===== config.mk =====
export PLATFORM = asap7
export DESIGN_NAME = alu_logic_arbiter
export DESIGN_NICKNAME = d
export VERILOG_FILES = /design/src/rtl/alu_logic_pkg.sv /design/src/rtl/alu_logic_arbiter_unit.sv /design/src/rtl/alu_logic_arbiter.sv
export SDC_FILE = /design/constraint.sdc
export NUM_CORES = 1
export LEC_CHECK = 0
export ABC_AREA = 1
export BUFFER_PORTS_ARGS = -buffer_cell BUFx4_ASAP7_75t_R
export CORE_MARGIN = 0.5
export CORE_UTILIZATION = 59
export CORNER = TC
export DETAILED_ROUTE_END_ITERATION = 8
export PLACE_DENSITY = 0.89
export REMOVE_ABC_BUFFERS = 1
export SYNTH_ARGS = -nofsm -noshare
export SYNTH_HDL_FRONTEND = slang
export SYNTH_SLANG_ARGS = --single-unit
export TNS_END_PERCENT = 20

===== constraint.sdc =====
# times in ps, capacitances in fF
create_clock -name clk -period 450 [get_ports clk]
set_clock_uncertainty 20 [all_clocks]
set_input_delay 45 -clock clk [delete_from_list [all_inputs] [get_ports clk]]
set_output_delay 45 -clock clk [all_outputs]
set_load 2 [all_outputs]

===== src/rtl/alu_logic_pkg.sv =====
// -----------------------------------------------------------------------------
// alu_logic_pkg
// Shared definitions for the logic/shift unit and every block that issues
// operations to it.
//   alu_logic_op_t : 3-bit operation select encoding
//   ALU_LOGIC_OPS  : number of distinct operation encodings
// -----------------------------------------------------------------------------
package alu_logic_pkg;

    typedef enum logic [2:0] {
        OP_AND  = 3'b000,
        OP_OR   = 3'b001,
        OP_XOR  = 3'b010,
        OP_NOT  = 3'b011,
        OP_LSL  = 3'b100,
        OP_LSR  = 3'b101,
        OP_ASR  = 3'b110,
        OP_ZERO = 3'b111
    } alu_logic_op_t;

    localparam int ALU_LOGIC_OPS = 8;

    // Shift operations only look at the low bits of B as the shift amount.
    function automatic logic is_shift_op(input logic [2:0] op);
        return (op == OP_LSL) || (op == OP_LSR) || (op == OP_ASR);
    endfunction

endpackage


===== src/rtl/alu_logic_arbiter_unit.sv =====
// -----------------------------------------------------------------------------
// ALULogicModule
// Purely combinational logic/shift unit.
//   a, b : operands (bits wide)
//   op   : operation select (alu_logic_op_t encoding)
//   y    : result (bits wide)
// Shift amounts use the low $clog2(bits) bits of b, so a shift never exceeds
// the operand width.
// -----------------------------------------------------------------------------
module ALULogicModule
    import alu_logic_pkg::*;
#(
    parameter int bits = 32
) (
    input  logic [bits-1:0] a,
    input  logic [bits-1:0] b,
    input  logic [2:0]      op,
    output logic [bits-1:0] y
);

    localparam int SHIFT_W = (bits > 1) ? $clog2(bits) : 1;

    logic [SHIFT_W-1:0] shamt;

    assign shamt = b[SHIFT_W-1:0];

    // Decode the operation and produce the result.
    always_comb begin
        y = '0;
        case (alu_logic_op_t'(op))
            OP_AND:  y = a & b;
            OP_OR:   y = a | b;
            OP_XOR:  y = a ^ b;
            OP_NOT:  y = ~a;
            OP_LSL:  y = a << shamt;
            OP_LSR:  y = a >> shamt;
            OP_ASR:  y = $unsigned($signed(a) >>> shamt);
            OP_ZERO: y = '0;
            default: y = '0;
        endcase
    end

endmodule


===== src/rtl/alu_logic_arbiter.sv =====
// -----------------------------------------------------------------------------
// alu_logic_arbiter
// Shares one ALULogicModule between two requesters using round-robin
// arbitration and captures each accepted result in a single-entry output
// register tagged with the requester ID.
//   clk, rst                       : clock, synchronous active-high reset
//   req0_valid/ready/a/b/op        : requester 0 handshake and payload
//   req1_valid/ready/a/b/op        : requester 1 handshake and payload
//   res_valid/ready                : result handshake (backpressured)
//   res_y                          : registered result
//   res_id                         : requester that produced res_y
// -----------------------------------------------------------------------------
module alu_logic_arbiter
    import alu_logic_pkg::*;
#(
    parameter int bits = 32
) (
    input  logic            clk,
    input  logic            rst,
    input  logic            req0_valid,
    output logic            req0_ready,
    input  logic [bits-1:0] req0_a,
    input  logic [bits-1:0] req0_b,
    input  logic [2:0]      req0_op,
    input  logic            req1_valid,
    output logic            req1_ready,
    input  logic [bits-1:0] req1_a,
    input  logic [bits-1:0] req1_b,
    input  logic [2:0]      req1_op,
    output logic            res_valid,
    input  logic            res_ready,
    output logic [bits-1:0] res_y,
    output logic            res_id
);

    logic            res_valid_q, res_valid_d;
    logic [bits-1:0] res_y_q, res_y_d;
    logic            res_id_q, res_id_d;
    logic            last_q, last_d;

    logic            grant0, grant1;
    logic            can_accept;
    logic            accept;
    logic [bits-1:0] unit_a, unit_b, unit_y;
    logic [2:0]      unit_op;

    // Round-robin grant: a lone requester always wins; under contention the
    // port that was not served last wins. Ready is held low during reset so no
    // requester believes it was accepted by a cycle that gets discarded.
    always_comb begin
        grant0     = req0_valid && (!req1_valid || last_q);
        grant1     = req1_valid && (!req0_valid || !last_q);
        can_accept = !res_valid_q || res_ready;
        req0_ready = grant0 && can_accept && !rst;
        req1_ready = grant1 && can_accept && !rst;
        accept     = req0_ready || req1_ready;
    end

    // The operand mux follows the grant so the unit always sees the payload
    // of the port that may be accepted this cycle.
    always_comb begin
        unit_a  = grant1 ? req1_a  : req0_a;
        unit_b  = grant1 ? req1_b  : req0_b;
        unit_op = grant1 ? req1_op : req0_op;
    end

    ALULogicModule #(
        .bits (bits)
    ) u_logic (
        .a  (unit_a),
        .b  (unit_b),
        .op (unit_op),
        .y  (unit_y)
    );

    // Output register update. An accept always wins over a plain drain, which
    // gives back-to-back results with no bubble. A drain alone only clears the
    // valid flag; the stale data and ID stay put, and the round-robin pointer
    // only moves when something is accepted.
    always_comb begin
        res_valid_d = res_valid_q;
        res_y_d     = res_y_q;
        res_id_d    = res_id_q;
        last_d      = last_q;
        if (accept) begin
            res_valid_d = 1'b1;
            res_y_d     = unit_y;
            res_id_d    = grant1;
            last_d      = grant1;
        end else if (res_valid_q && res_ready) begin
            res_valid_d = 1'b0;
        end
    end

    // State registers. Reset points 'last' at port 1 so port 0 wins the
    // first contention after reset.
    always_ff @(posedge clk) begin
        if (rst) begin
            res_valid_q <= 1'b0;
            res_y_q     <= '0;
            res_id_q    <= 1'b0;
            last_q      <= 1'b1;
        end else begin
            res_valid_q <= res_valid_d;
            res_y_q     <= res_y_d;
            res_id_q    <= res_id_d;
            last_q      <= last_d;
        end
    end

    assign res_valid = res_valid_q;
    assign res_y     = res_y_q;
    assign res_id    = res_id_q;

endmodule


===== asap7_excerpts/config.mk =====
# Some lines of asap7/config.mk
# The design's config.mk overrides what is set with ?=.
export DONT_USE_CELLS          = *x1p*_ASAP7* *xp*_ASAP7*
export DONT_USE_CELLS          += SDF* ICG*
export IO_PLACER_H             ?= M4
export IO_PLACER_V             ?= M5
export PLACE_DENSITY ?= 0.60
export MIN_ROUTING_LAYER       ?= M2
export MIN_CLK_ROUTING_LAYER   ?= M4
export MAX_ROUTING_LAYER       ?= M7

===== asap7_excerpts/tech.lef =====
# Some lines of asap7/lef/asap7_tech_1x_201209.lef
LAYER M1
  TYPE ROUTING ;
  DIRECTION VERTICAL ;
  PITCH 0.036 ;
  WIDTH 0.018 ;
END M1
LAYER M2
  TYPE ROUTING ;
  DIRECTION HORIZONTAL ;
  WIDTH 0.018 ;
  PITCH 0.045 0.036 ;
END M2
LAYER M3
  TYPE ROUTING ;
  DIRECTION VERTICAL ;
  PITCH 0.036 ;
  WIDTH 0.018 ;
END M3
LAYER M4
  TYPE ROUTING ;
  DIRECTION HORIZONTAL ;
  PITCH 0.048 ;
  WIDTH 0.024 ;
END M4
LAYER M5
  TYPE ROUTING ;
  DIRECTION VERTICAL ;
  PITCH 0.048 ;
  WIDTH 0.024 ;
END M5
LAYER M6
  TYPE ROUTING ;
  DIRECTION HORIZONTAL ;
  PITCH 0.064 ;
  WIDTH 0.032 ;
END M6
LAYER M7
  TYPE ROUTING ;
  DIRECTION VERTICAL ;
  PITCH 0.064 ;
  WIDTH 0.032 ;
  TYPE ROUTING ;
  DIRECTION VERTICAL ;
END M7
# Some lines of asap7/lef/asap7sc7p5t_28_R_1x_220121a.lef
SITE asap7sc7p5t
  CLASS CORE ;
  SIZE 0.054 BY 0.270 ;
END asap7sc7p5t

===== asap7_excerpts/setRC.tcl =====
# Some lines of asap7/setRC.tcl
# Resistance in kohm and capacitance in fF, per um of wire. Final timing uses extracted values instead.
set_layer_rc -layer M2 -resistance 4.62311E-02 -capacitance 1.84542E-01
set_layer_rc -layer M3 -resistance 3.63251E-02 -capacitance 1.53955E-01
set_layer_rc -layer M4 -resistance 2.03083E-02 -capacitance 1.89434E-01
set_layer_rc -layer M5 -resistance 1.93005E-02 -capacitance 1.71593E-01
set_layer_rc -layer M6 -resistance 1.18619E-02 -capacitance 1.76146E-01
set_layer_rc -layer M7 -resistance 1.25311E-02 -capacitance 1.47030E-01
set_wire_rc -signal -resistance 3.23151E-02 -capacitance 1.73323E-01
set_wire_rc -clock -resistance 5.13971E-02 -capacitance 1.44549E-01

===== asap7_excerpts/cells.lib =====
/* An excerpt, not the whole library; the values are those that the flow read. Cells: for some kinds
   of gate, the type with the most instances after synthesis of the first run. It also covers part
   of the worst setup path after layout of the first run. Some of that path's arcs have their delay
   table, with only the index points near the path's slews and loads. All files have the units and
   conditions of the first. Everything else is left out. */
/* asap7/lib/NLDM/asap7sc7p5t_AO_RVT_TT_nldm_211120.lib.gz */
library (asap7sc7p5t_AO_RVT_TT_nldm_211120) {
  delay_model : table_lookup;
  capacitive_load_unit (1,ff);
  leakage_power_unit : "1pW";
  time_unit : "1ps";
  voltage_unit : "1V";
  nom_temperature : 25;
  nom_voltage : 0.7;
  operating_conditions (PVT_0P7V_25C) {
    process : 1;
    temperature : 25;
    voltage : 0.7;
  }
  lu_table_template (delay_template_7x7_x1) {
    variable_1 : input_net_transition;
    variable_2 : total_output_net_capacitance;
  }
  cell (AOI21x1_ASAP7_75t_R) {
    area : 0.11664;
    leakage_power () {
      value : 126.959;
    }
    pin (Y) {
      direction : output;
      function : "(!A1 * !B) + (!A2 * !B)";
      max_capacitance : 23.04;
      timing () {
        related_pin : "A1";
        timing_sense : negative_unate;
        timing_type : combinational;
        cell_fall (delay_template_7x7_x1) {
          index_1 ("20, 40");
          index_2 ("1.44, 2.88, 5.76");
          values ( \
            "14.8763, 19.2206, 27.3657", \
            "19.3821, 25.0564, 34.2292" \
          );
        }
      }
    }
    pin (A1) {
      direction : input;
      capacitance : 1.11252;
    }
    pin (A2) {
      direction : input;
      capacitance : 0.963289;
    }
    pin (B) {
      direction : input;
      capacitance : 1.13437;
    }
  }
}
/* asap7/lib/NLDM/asap7sc7p5t_INVBUF_RVT_TT_nldm_220122.lib.gz */
library (asap7sc7p5t_INVBUF_RVT_TT_nldm_211120) {
  lu_table_template (delay_template_7x7_x1) {
    variable_1 : input_net_transition;
    variable_2 : total_output_net_capacitance;
  }
  cell (BUFx3_ASAP7_75t_R) {
    area : 0.08748;
    pin (Y) {
      direction : output;
      function : "A";
      max_capacitance : 92.16;
      timing () {
        related_pin : "A";
        timing_sense : positive_unate;
        timing_type : combinational;
        cell_rise (delay_template_7x7_x1) {
          index_1 ("40, 80, 160");
          index_2 ("11.52, 23.04");
          values ( \
            "40.228, 55.5787", \
            "47.4627, 62.842", \
            "57.2867, 72.6131" \
          );
        }
      }
    }
    pin (A) {
      direction : input;
      capacitance : 0.62959;
    }
  }
  cell (INVx1_ASAP7_75t_R) {
    area : 0.04374;
    pin (Y) {
      direction : output;
      function : "!A";
      max_capacitance : 46.08;
      timing () {
        related_pin : "A";
        timing_sense : negative_unate;
        timing_type : combinational;
        cell_fall (delay_template_7x7_x1) {
          index_1 ("10, 20, 40");
          index_2 ("0.72, 1.44, 2.88");
          values ( \
            "7.71302, 10.1596, 14.8368", \
            "10.1061, 13.3743, 18.4017", \
            "13.269, 17.8226, 24.5832" \
          );
        }
      }
    }
    pin (A) {
      direction : input;
      capacitance : 0.619928;
    }
  }
}
/* asap7/lib/NLDM/asap7sc7p5t_OA_RVT_TT_nldm_211120.lib.gz */
library (asap7sc7p5t_OA_RVT_TT_nldm_211120) {
  lu_table_template (delay_template_7x7_x1) {
    variable_1 : input_net_transition;
    variable_2 : total_output_net_capacitance;
  }
  cell (OAI21x1_ASAP7_75t_R) {
    area : 0.11664;
    leakage_power () {
      value : 140.085;
    }
    pin (Y) {
      direction : output;
      function : "(!A1 * !A2) + (!B)";
      max_capacitance : 46.08;
      timing () {
        related_pin : "A1";
        timing_sense : negative_unate;
        timing_type : combinational;
        cell_rise (delay_template_7x7_x1) {
          index_1 ("10, 20, 40, 80");
          index_2 ("0.72, 1.44, 2.88");
          values ( \
            "11.8486, 14.727, 20.4185", \
            "14.9952, 18.023, 23.7343", \
            "19.4931, 23.4895, 30.292", \
            "25.6414, 30.8957, 39.9554" \
          );
        }
      }
    }
    pin (A1) {
      direction : input;
      capacitance : 1.1124;
    }
    pin (A2) {
      direction : input;
      capacitance : 0.952497;
    }
    pin (B) {
      direction : input;
      capacitance : 1.25069;
    }
  }
}
/* asap7/lib/NLDM/asap7sc7p5t_SEQ_RVT_TT_nldm_220123.lib */
library (asap7sc7p5t_SEQ_RVT_TT_nldm_220123) {
  lu_table_template (delay_template_7x7) {
    variable_1 : input_net_transition;
    variable_2 : total_output_net_capacitance;
  }
  cell (DFFHQNx1_ASAP7_75t_R) {
    area : 0.2916;
    pin (QN) {
      direction : output;
      function : "IQN";
      max_capacitance : 46.08;
      timing () {
        related_pin : "CLK";
        timing_sense : non_unate;
        timing_type : rising_edge;
        cell_fall (delay_template_7x7) {
          index_1 ("20, 40, 80");
          index_2 ("2.88, 5.76, 11.52");
          values ( \
            "63.9543, 76.3841, 97.0178", \
            "69.5821, 82.014, 102.663", \
            "77.3232, 89.7627, 110.403" \
          );
        }
      }
    }
    pin (CLK) {
      direction : input;
      capacitance : 0.474736;
    }
    pin (D) {
      direction : input;
      capacitance : 0.558822;
    }
    ff (IQN,IQNN) {
      clocked_on : "CLK";
      next_state : "!D";
    }
  }
}
/* asap7/lib/NLDM/asap7sc7p5t_SIMPLE_RVT_TT_nldm_211120.lib.gz */
library (asap7sc7p5t_SIMPLE_RVT_TT_nldm_211120) {
  lu_table_template (delay_template_7x7_x1) {
    variable_1 : input_net_transition;
    variable_2 : total_output_net_capacitance;
  }
  cell (NAND2x1_ASAP7_75t_R) {
    area : 0.08748;
    leakage_power () {
      value : 91.2355;
    }
    pin (Y) {
      direction : output;
      function : "(!A) + (!B)";
      max_capacitance : 46.08;
    }
    pin (A) {
      direction : input;
      capacitance : 0.990183;
    }
    pin (B) {
      direction : input;
      capacitance : 0.990331;
    }
  }
  cell (NAND2x2_ASAP7_75t_R) {
    area : 0.1458;
    pin (Y) {
      direction : output;
      function : "(!A) + (!B)";
      max_capacitance : 92.16;
      timing () {
        related_pin : "A";
        timing_sense : negative_unate;
        timing_type : combinational;
        cell_rise (delay_template_7x7_x1) {
          index_1 ("20, 40");
          index_2 ("2.88, 5.76, 11.52");
          values ( \
            "18.69, 24.5359, 36.0475", \
            "25.2834, 32.0861, 43.7188" \
          );
        }
      }
    }
    pin (A) {
      direction : input;
      capacitance : 1.92205;
    }
    pin (B) {
      direction : input;
      capacitance : 2.03952;
    }
  }
  cell (NOR2x1_ASAP7_75t_R) {
    area : 0.08748;
    pin (Y) {
      direction : output;
      function : "(!A * !B)";
      max_capacitance : 46.08;
      timing () {
        related_pin : "A";
        timing_sense : negative_unate;
        timing_type : combinational;
        cell_fall (delay_template_7x7_x1) {
          index_1 ("20, 40, 80, 160");
          index_2 ("2.88, 5.76");
          values ( \
            "21.2972, 30.6636", \
            "28.065, 37.7846", \
            "37.7984, 50.833", \
            "51.2644, 69.1063" \
          );
        }
      }
    }
    pin (A) {
      direction : input;
      capacitance : 1.00136;
    }
    pin (B) {
      direction : input;
      capacitance : 1.01718;
    }
  }
}

# [Yosys cells after proc, flatten, opt, wreduce, memory -nomap -nowiden]
# Cells that the tools add are included.
[classes] n_div=0 n_reduce_logical=18 mux=6 multipliers=0 shift=3 magnitude_cmp=0 n_eq_ne=7 n_addsub=0 n_bitwise=4
[ops] cell="32-bit one-hot mux with 8 select lines" count=1
[ops] cell="32-bit two-way mux" count=2
[ops] cell="32-bit bitwise AND" count=1
[ops] cell="32-bit inverter" count=1
[ops] cell="32-bit bitwise OR" count=1
[ops] cell="32-bit by 5-bit left shift with 32-bit output" count=1
[ops] cell="32-bit by 5-bit right shift with 32-bit output" count=1
[ops] cell="32-bit by 5-bit >>> shifter with 32-bit output" count=1
[ops] cell="32-bit XOR" count=1
[ops] cell="3-bit equality test, second input constant" count=4
[ops] cell="1-bit logical AND" count=7
[ops] cell="3-bit by 2-bit equality test with 1-bit output, second input constant" count=2
[ops] cell="1-bit zero test" count=5
[ops] cell="1-bit logical OR" count=4
[ops] cell="3-bit by 1-bit equality test with 1-bit output, second input constant" count=1
[ops] cell="3-bit zero test" count=1
[ops] cell="3-bit two-way mux" count=1
[ops] cell="1-bit two-way mux" count=2
[ops] cell="2-bit nonzero test" count=1
[word_totals] register_bits=35 mem_bits_rw=0 memories=0 latchBits=0 out_inout_bits=36 inputBits=139 rom_bits=0 word_cells=42

# [Logic depth before layout (Yosys ltp)]
# Gate-level depths: netlist of the first run.
[depth] ltp_word=7 depth_mapped=16 ltp_nobuf=14

# [Modules after synthesis]
# Synthesis of the first run repeated with hierarchy kept, for this count alone.
[hier_totals] cells_unflattened=1293 hier_area_um2=131.964
[by_module_without_submodules] module="ALULogicModule" area_each_um2=95.105 n_inst=1 cells_per_inst=950 seq_area_each_um2=0.000
[by_module_without_submodules] module="alu_logic_arbiter" area_each_um2=36.858 n_inst=1 cells_per_inst=343 seq_area_each_um2=10.206

# [Worst setup path before layout of the first run]
# No wires, ideal clock.
[synth_timing] path_type="reg-to-reg" start="register last_q" end="register res_y_q[19] (netlist: res_y[19])" arrival_time_ps=344.2 path_buffers=3 stages_incl_launch_ff=15 t_required_ps=408.4 synth_period_minus_slack_ps=385.8 setup_time_ps=21.6 slack_ps=64.2 cell_sequence="DFFHQNx1 OAI21x1 BUFx6f OAI21x1 INVx2 BUFx3 BUFx6f OAI21x1 AOI21x1 OAI21x1 AOI21x1 NOR2x1 AOI21x1 OAI21x1 AOI21x1"
[synth_between] elab_chain_cells=6 elab_cells_between_ends=29 cone_classes="eq/ne (7); shift (3); mux (4); bitwise (4); reduce/logical (11)"
[synth_rtl] element="start: declaration" line="alu_logic_arbiter.sv:39" source="logic last_q, last_d;"
[synth_rtl] element="start signal: assignment" line="alu_logic_arbiter.sv:107" source="last_q <= last_d;"
[synth_rtl] element="1-bit zero test" line="alu_logic_arbiter.sv:52" source="grant1 = req1_valid && (!req0_valid || !last_q);"
[synth_rtl] element="1-bit logical OR" line="alu_logic_arbiter.sv:52"
[synth_rtl] element="1-bit logical AND" line="alu_logic_arbiter.sv:52"
[synth_rtl] element="32-bit two-way mux (tied with other cells)" line="alu_logic_arbiter.sv:62" source="unit_a = grant1 ? req1_a : req0_a;"
[synth_rtl] element="32-bit by 5-bit >>> shifter with 32-bit output (tied with other cells)" line="alu_logic_arbiter_unit.sv:37" source="OP_ASR: y = $unsigned($signed(a) >>> shamt);"
[synth_rtl] element="32-bit one-hot mux with 8 select lines / 1-bit logical OR (equally long branches)" line="alu_logic_arbiter_unit.sv:30, alu_logic_arbiter.sv:56"
[synth_rtl] element="end signal: assignment" line="alu_logic_arbiter.sv:105" source="res_y_q <= res_y_d;"
[synth_rtl] element="end: declaration" line="alu_logic_arbiter.sv:37" source="logic [bits-1:0] res_y_q, res_y_d;"
# Parallel ways exist; a longest one is shown, timed or not.
# A chain may end at the register's enable or synchronous reset.

# [Worst setup path after layout of the first run]
# Ends and elaborated chain as after synthesis.

# [The excerpt's cells in the synthesized netlist of the first run]
[synth_cell_usage] cell="OAI21x1" count=200 total_area_um2=23.328
[synth_cell_usage] cell="AOI21x1" count=169 total_area_um2=19.712
[synth_cell_usage] cell="NAND2x1" count=162 total_area_um2=14.172
[synth_cell_usage] cell="NOR2x1" count=134 total_area_um2=11.722
[synth_cell_usage] cell="INVx1" count=123 total_area_um2=5.380
[synth_cell_usage] cell="DFFHQNx1" count=35 total_area_um2=10.206
[synth_cell_usage] cell="BUFx3" count=20 total_area_um2=1.750
[synth_cell_usage] cell="NAND2x2" count=12 total_area_um2=1.750
[synth_cell_usage] cell="types not in the excerpt (26)" count=422 total_area_um2=41.670
[synth_cell_usage] cell="all cells" count=1277 total_area_um2=129.689

# [Cell delays on the worst setup path of the routed design of the first run]
# Loads are pin plus wire capacitance. Wire resistance can move a delay away from a plain table lookup.
[layout_path_start] path_type="reg-to-reg" launch_clk_at_ps=59.3
[layout_arcs] cell="DFFHQNx1" arc="CLK -> QN" edge_in_out="rise -> fall" input_wire_delay_ps=0.0 in_slew_ps=25.2 fanout=3 load_cap_fF=3.06 cell_delay_ps=66.1
[layout_arcs] cell="OAI21x1" arc="A1 -> Y" edge_in_out="fall -> rise" input_wire_delay_ps=0.2 in_slew_ps=36.6 fanout=1 load_cap_fF=1.32 cell_delay_ps=21.9
[layout_arcs] cell="BUFx6f" arc="A -> Y" edge_in_out="rise -> rise" input_wire_delay_ps=0.1 in_slew_ps=25.0 fanout=16 load_cap_fF=20.81 cell_delay_ps=29.6
[layout_arcs] cell="NAND2x1" arc="B -> Y" edge_in_out="rise -> fall" input_wire_delay_ps=2.6 in_slew_ps=40.0 fanout=2 load_cap_fF=2.72 cell_delay_ps=22.4
[layout_arcs] cell="NAND2x2" arc="A -> Y" edge_in_out="fall -> rise" input_wire_delay_ps=0.3 in_slew_ps=27.2 fanout=10 load_cap_fF=11.11 cell_delay_ps=37.2
[layout_arcs] cell="BUFx3" arc="A -> Y" edge_in_out="rise -> rise" input_wire_delay_ps=2.2 in_slew_ps=59.5 fanout=10 load_cap_fF=12.18 cell_delay_ps=43.2
[layout_arcs] cell="NOR2x1" arc="A -> Y" edge_in_out="rise -> fall" input_wire_delay_ps=3.5 in_slew_ps=44.1 fanout=4 load_cap_fF=4.78 cell_delay_ps=35.5
[layout_arcs] cell="OAI21x1" arc="A1 -> Y" edge_in_out="fall -> rise" input_wire_delay_ps=0.5 in_slew_ps=44.1 fanout=2 load_cap_fF=1.86 cell_delay_ps=26.2
[layout_arcs] cell="AOI21x1" arc="A1 -> Y" edge_in_out="rise -> fall" input_wire_delay_ps=0.2 in_slew_ps=30.9 fanout=2 load_cap_fF=2.47 cell_delay_ps=20.8
[layout_arcs] cell="OAI21x1" arc="A2 -> Y" edge_in_out="fall -> rise" input_wire_delay_ps=0.4 in_slew_ps=28.1 fanout=2 load_cap_fF=2.26 cell_delay_ps=22.2
[layout_arcs] cell="INVx1" arc="A -> Y" edge_in_out="rise -> fall" input_wire_delay_ps=0.2 in_slew_ps=29.5 fanout=1 load_cap_fF=1.31 cell_delay_ps=14.7
[layout_arcs] cell="OAI21x1" arc="A1 -> Y" edge_in_out="fall -> rise" input_wire_delay_ps=0.1 in_slew_ps=16.1 fanout=2 load_cap_fF=2.26 cell_delay_ps=20.0
[layout_arcs] cell="AOI21x1" arc="A1 -> Y" edge_in_out="rise -> fall" input_wire_delay_ps=0.1 in_slew_ps=27.8 fanout=1 load_cap_fF=1.67 cell_delay_ps=17.4
[layout_arcs] cell="OAI21x1" arc="A2 -> Y" edge_in_out="fall -> rise" input_wire_delay_ps=0.3 in_slew_ps=30.6 fanout=1 load_cap_fF=1.03 cell_delay_ps=17.5
[layout_arcs] cell="AOI21x1" arc="A2 -> Y" edge_in_out="rise -> fall" input_wire_delay_ps=0.1 in_slew_ps=19.8 fanout=1 load_cap_fF=0.68 cell_delay_ps=10.8
[layout_path_end] arrival_time_ps=475.5 t_required_ps=484.2 slack_ps=8.7

==> results of run 1 <==
-- cell families (layout without fill, tap and decap cells) --
logic type	Yosys count	after routing	share of synthesized area
buffers and inverters	219	384	0.108
AND/OR/NAND/NOR	432	432	0.307
flip-flops	35	35	0.0787
AO/OA/AOI/OAI	591	591	0.506
-- metrics by stage --
step                      hold WS (ps)   util  instances
after floorplan                   19.7      -       1194
after global placement            46.2  0.702       1543
after detailed placement          46.5  0.702       1543
after CTS                         2.82  0.705       1550
after global routing              2.56  0.705       1550
final                             2.13  0.705       1550
-- cells in the mapped netlist --
cell and n:
OR2x2 9, OAI21x1 200, OR3x1 28, BUFx6f 9
AOI22x1 3, AND4x1 15, AOI21x1 169, NAND3x1 4
INVx1 123, AO22x1 18, NOR2x2 9, BUFx2 41
OA211x2 1, NAND2x2 12, DFFHQNx1 35, OAI22x1 8
NAND2x1 162, AO32x1 6, BUFx3 20, AND3x1 14
AO21x1 116, BUFx12f 2, NOR2x1 134, OA21x2 62
AOI211x1 6, BUFx5 1, BUFx4f 9, INVx2 11
NOR3x1 4, BUFx4 1, INVx3 1, AO221x1 2
AND2x2 41, INVx4 1
-- power groups by stage --
stage | Sequential, mW | Combinational, mW | Clock [mW]
after floorplan | 0.115 | 0.422 | 0
after global placement | 0.116 | 0.523 | 0
after detailed placement | 0.116 | 0.530 | 0
after CTS | 0.112 | 0.531 | 0.0568
after global routing | 0.112 | 0.555 | 0.0598
final | 0.112 | 0.538 | 0.0579
-- repair_timing --
item,in CTS,in global routing
hold endpoints to repair,1,0
hold buffers,1,0
endpoints found under the setup margin,0,1
gates resized for setup,0,1
-- area by class of cell --
class / count / area share
well taps: 108 / 0.0208
inverters: 136 / 0.0409
multi-input cells: 1023 / 0.696
flip-flops and latches: 35 / 0.0673
repair buffers: 242 / 0.171
clock buffers: 6 / 0.00385
-- sequential cells by signal (all words and copies together), names as in the netlist --
signal	count
last_q	1
res_id	1
res_valid	1
res_y	32
-- worst max path at each step --
stage	startpoint	end	slack (ps)
after floorplan	last_q$_SDFFE_PP1P_	res_y[2]$_SDFFE_PP0P_	-809
final	last_q$_SDFFE_PP1P_	res_y[19]$_SDFFE_PP0P_	9
after detailed placement	req0_valid	res_y[19]$_SDFFE_PP0P_	11
after global routing	last_q$_SDFFE_PP1P_	res_y[20]$_SDFFE_PP0P_	2
after global placement	req0_valid	res_y[3]$_SDFFE_PP0P_	19
after CTS	last_q$_SDFFE_PP1P_	res_y[19]$_SDFFE_PP0P_	20
-- worst max-delay path, stage by stage, from the launching register on --
cell and delay [ps]:
DFFHQNx1 66, OAI21x1 22, BUFx6f 30, NAND2x1 22, NAND2x2 37, BUFx3 43, NOR2x1 35, OAI21x1 26
AOI21x1 21, OAI21x1 22, INVx1 15, OAI21x1 20, AOI21x1 17, OAI21x1 18, AOI21x1 11
-- metal layers --
layer | up-vias | global-route usage
M6 | 0 | 0
M7 | - | 0
M1 | 4664 | -
M5 | 2 | 0.0350
M2 | 6366 | 0.377
M3 | 1165 | 0.374
M4 | 174 | 0.0426
==> results.json, run 1 <==
{
  "syn_avg_cell_area_um2": 0.102,
  "p_total_mw": 0.708,
  "grt_remaining_overflow": 0,
  "holdPathStages": 3,
  "p_per_area_nw_per_um2": 4670,
  "rows": 54,
  "path_clk_slew_ps": 25,
  "end_kind": "flip-flop",
  "p_seq_frac": 0.158,
  "syn_area_um2": 130,
  "start_util": 0.603,
  "yosys.area.top_type": "OAI21x1",
  "drive_above_1_share": 0.275,
  "wirelength_um": 3560,
  "regArea_um2": 10.2,
  "num_antenna_cells": 0,
  "cap_violations": 0,
  "grt_pass1_wl_um": 5470,
  "cts_setup_buffers": 0,
  "die_x_um": 15.8,
  "path_class": "reg2reg",
  "post-route-drc-count": 0,
  "max_slew_margin": 0.636,
  "hold_end": "res_valid$_SDFFE_PP0P_",
  "crit_arrival_ps": 476,
  "wire_per_inst_um": 2.30,
  "setup_ws_ps": 8.71,
  "vias_per_cell": 7.98,
  "hold_violations": 0,
  "r2r_end": "res_y[19]$_SDFFE_PP0P_",
  "place.gp.congestion": 0.730,
  "syn2layout_area_growth_pct": 16.9,
  "place_area_um2": 151,
  "root_buffer": "BUFx4",
  "yosysWarnings": 1,
  "cts_max_level": 2,
  "grtUsageTotal": 0.173,
  "finalSetupViolations": 0,
  "dr_wl_m3_um": 1820,
  "cp_max_fo": 16,
  "finalCritPeriodShare": 0.981,
  "io_buffers": 174,
  "tightest_slew_ps": 116,
  "firstDrtPassIters": 4,
  "clock_latency_ps": 60,
  "synthCells": 1277,
  "dpl.hpwl_um": 2890,
  "reg2reg_slack_ps": 9,
  "n_fill_cell": 1108,
  "vias": 12371,
  "synth_seq_area_share": 0.0787,
  "cts.path.max_buffers": 2,
  "grt_pass1_vias": 11211,
  "p_switching_mw": 0.366,
  "final_cell_mix": "200 x OAI21x1, 179 x BUFx4, 169 x AOI21x1",
  "wl_m4_um": 538,
  "min_from": "res_ready",
  "rsz0062_at_grt": "false",
  "pre_cts_ws_ps": 10.8,
  "p_clk_frac": 0.082,
  "grt_max_degree": 59,
  "multiInputGateArea_um2": 106,
  "ff2ff_path_depth": 14,
  "die_y_um": 15.8,
  "tns_ps": 0,
  "outcome": "finished clean",
  "finalCriticalPeriod_ps": 441,
  "slew_violations": 0,
  "peakVddDrop_mv": 1.44,
  "cts.sinks": 35,
  "p_leak_nw": 128,
  "wl_m2_um": 1070,
  "final_antenna_net_count": 0,
  "ys_ff_latch": 35,
  "layout_commonest_cell": "OAI21x1",
  "combPwrFrac": 0.760,
  "netlist.area_leader.share": 0.180,
  "routed.top_layer": "M6",
  "fin_nets": 1582,
  "required_ps": 484,
  "r2r-start": "last_q$_SDFFE_PP1P_",
  "dieArea_um2": 250,
  "netlist-cell-type-count": 34,
  "core_area_um2": 215,
  "hold_class": "in2reg",
  "power.internal_mw": 0.342,
  "drt_iter0_drc": 244,
  "cts_tree": "done",
  "ioPinCount": 175,
  "max_freq_mhz": 2270,
  "crit_path_start_kind": "flip-flop",
  "yosys-top-cells-area": "OAI21x1 18%, AOI21x1 15%, NAND2x1 11%",
  "cts_buffers": 5,
  "switching_share": 0.517,
  "final_area_um2": 152
}
Note: power is estimated with default switching activity, not from simulation.
==> run 2: changes to the inputs <==
- ABC_AREA: 1 -> default
- CORE_UTILIZATION: 59 -> 54
- PLACE_DENSITY: 0.89 -> 0.86
- clock period: 450 -> 390 ps (I/O delays scaled with it)
==> results.json, run 2 <==
{
  "endpoint": "res_y[4]$_SDFFE_PP0P_",
  "finalCriticalPeriod_ps": 445,
  "synth_ff_type": "DFFHQNx1",
  "rows": 59,
  "r2r_end": "res_y[4]$_SDFFE_PP0P_",
  "yosys.area_share.simple": 0.324,
  "crit_start": "last_q$_SDFFE_PP1P_",
  "tightest_slew_ps": 186,
  "grt_max_degree": 30,
  "cap_violations": 0,
  "hold_class": "in2reg",
  "cts_buffers": 5,
  "largest_reg_flops": 32,
  "wire_per_inst_um": 2.84,
  "end_kind": "flip-flop",
  "place_area_um2": 178,
  "synth-adder-area-share": 0.00835,
  "multiInputGateArea_um2": 118,
  "final_antenna_net_count": 0,
  "n_fill_cell": 1111,
  "synth_common_cells": "218 x AO21x1, 162 x OA211x2, 144 x AND2x2",
  "root_buffer": "BUFx4",
  "finalCritPeriodShare": 1.14,
  "crit_path_top_delay_cell": "DFFHQNx2",
  "cts_max_level": 2,
  "ff2ff_path_depth": 10,
  "violations": "negative setup slack",
  "vias": 16706,
  "max_slew_margin": 0.417,
  "dpl.hpwl_um": 4160,
  "rsz0062_at_grt": "true",
  "netlist-cell-type-count": 42,
  "drive_above_1_share": 0.557,
  "grtUsageTotal": 0.199,
  "crit_arrival_ps": 479,
  "crit_path_max_incr_delay_ps": 80,
  "cts_tree": "done",
  "wirelength_um": 5240,
  "max_freq_mhz": 2250,
  "path_clk_slew_ps": 24,
  "layout_commonest_cell": "BUFx3",
  "path_class": "reg2reg",
  "cts.sinks": 35,
  "syn_avg_cell_area_um2": 0.102,
  "ys_ff_latch": 35,
  "ioPinCount": 175,
  "place.gp.congestion": 0.732,
  "synth_comb_area_leader": "compound AO/OA/AOI/OAI gates",
  "yosysWarnings": 1,
  "firstDrtPassIters": 4,
  "final_area_um2": 182,
  "io_buffers": 174,
  "cp_max_fo": 6,
  "synth_xor_area_frac": 0,
  "clock_latency_ps": 56,
  "vias_per_cell": 9.07,
  "fin_nets": 1862,
  "fin_util": 0.709,
  "slew_violations": 0,
  "yosys.area.top_type": "AO21x1",
  "finalSetupViolations": 32,
  "crit_path_start_kind": "flip-flop",
  "setup_ws_ps": -54.5,
  "p_leak_nw": 173,
  "regArea_um2": 10.2,
  "netlist.area_leader.share": 0.135,
  "die_y_um": 17.2,
  "grt_remaining_overflow": 0,
  "post-route-drc-count": 0,
  "synthCells": 1389,
  "grt_pass1_wl_um": 7580,
  "start_util": 0.550,
  "dieArea_um2": 295,
  "cp_cell_sequence": "OAI21x1, BUFx3, AOI21x1, BUFx3, NAND2x1, OAI22x1, AO221x1, OA211x2, OA33x2, OA211x2",
  "reg2reg_slack_ps": -55,
  "grt_pass1_vias": 14552,
  "synth_seq_area_share": 0.0721,
  "peakVddDrop_mv": 4.63,
  "syn2layout_area_growth_pct": 28.8,
  "p_total_mw": 0.992,
  "final_cell_mix": "218 x BUFx3, 213 x AO21x1, 179 x BUFx4",
  "drt_iter0_drc": 609,
  "outcome": "complete, but fails checks",
  "p_per_area_nw_per_um2": 5440,
  "async_reset_ff_frac": 0,
  "r2r-start": "last_q$_SDFFE_PP1P_",
  "required_ps": 425,
  "syn_area_um2": 141,
  "die_x_um": 17.2,
  "hold_violations": 0,
  "post-synth-top-count-cell": "AO21x1",
  "min_from": "rst",
  "num_antenna_cells": 0,
  "yosys-top-cells-area": "AO21x1 13%, OA211x2 13%, AND2x2 8.9%",
  "cts.path.max_buffers": 2,
  "synth_compound_area_frac": 0.501,
  "core_area_um2": 257
}
run 2: final cells by class:
| cell class | count | share of cell area |
|---|---|---|
| Timing Repair Buffer | 458 | 0.254 |
| Tap cell | 118 | 0.0189 |
| Sequential cell | 35 | 0.0561 |
| Multi-Input combinational cell | 1156 | 0.650 |
| Inverter | 67 | 0.0162 |
| Clock buffer | 8 | 0.00496 |
run 2: worst max-delay path, delay by kind of cell, from the launching register on:
kind            cells  cell delay, ps
compound gates      7             239
buf+inv             2              63
simple gates        1              36
flops               1              80
run 2: where the power goes:
| group | switching [mW] | internal (mW) |
|---|---|---|
| clock | 0.0401 | 0.0411 |
| combinational | 0.374 | 0.404 |
| sequential | 0.00560 | 0.126 |
run 2: cells by family (layout without fill, tap and decap cells):
group / Yosys count / in the layout
AOI/OAI and AO/OA: 637 / 637
adders and majority gates: 9 / 9
buffers and inverters: 198 / 533
DFF: 35 / 35
and+or+nand+nor: 510 / 510
run 2: worst min path at each step:
stage                                   endpoint  cells after the start
final                     res_y[22]$_SDFFE_PP0P_                      3
after global routing      res_y[22]$_SDFFE_PP0P_                      3
after detailed placement  res_y[18]$_SDFFE_PP0P_                      1
after CTS                 res_y[22]$_SDFFE_PP0P_                      3
after floorplan           res_y[22]$_SDFFE_PP0P_                      1
after global placement    res_y[18]$_SDFFE_PP0P_                      1
run 2: timing repair:
| action | in CTS | in global routing |
|---|---|---|
| hold buffers | 1 | 0 |
| endpoints found under the setup margin | 32 | 32 |
| setup buffers | 8 | 10 |
| cloned | 1 | 1 |
| pin swaps | 4 | 29 |
| endpoints found under the hold margin | 1 | 0 |
| gates resized for setup | 21 | 21 |
run 2: through the flow:
stage               TNS (ps)  worst slack, ps  std cells  hold WS, ps
CTS                    -1036            -39.9       1832        0.505
global placement       -1004            -38.1       1814         32.2
finish                 -1377            -54.5       1842        0.453
detailed placement     -1175            -43.0       1814         32.5
global route           -1387            -51.6       1842         1.18
floorplan             -22964             -742       1258         13.7
run 2: metal layers:
layer / GRT usage / routed length, µm / up-vias
M3: 0.409 / 2490 / 2215
M2: 0.419 / 1330 / 8253
M7: 0 / 0 / -
M5: 0.0507 / 279 / 12
M6: 0 / 9 / 0
M4: 0.0890 / 1130 / 385
M1: - / - / 5841
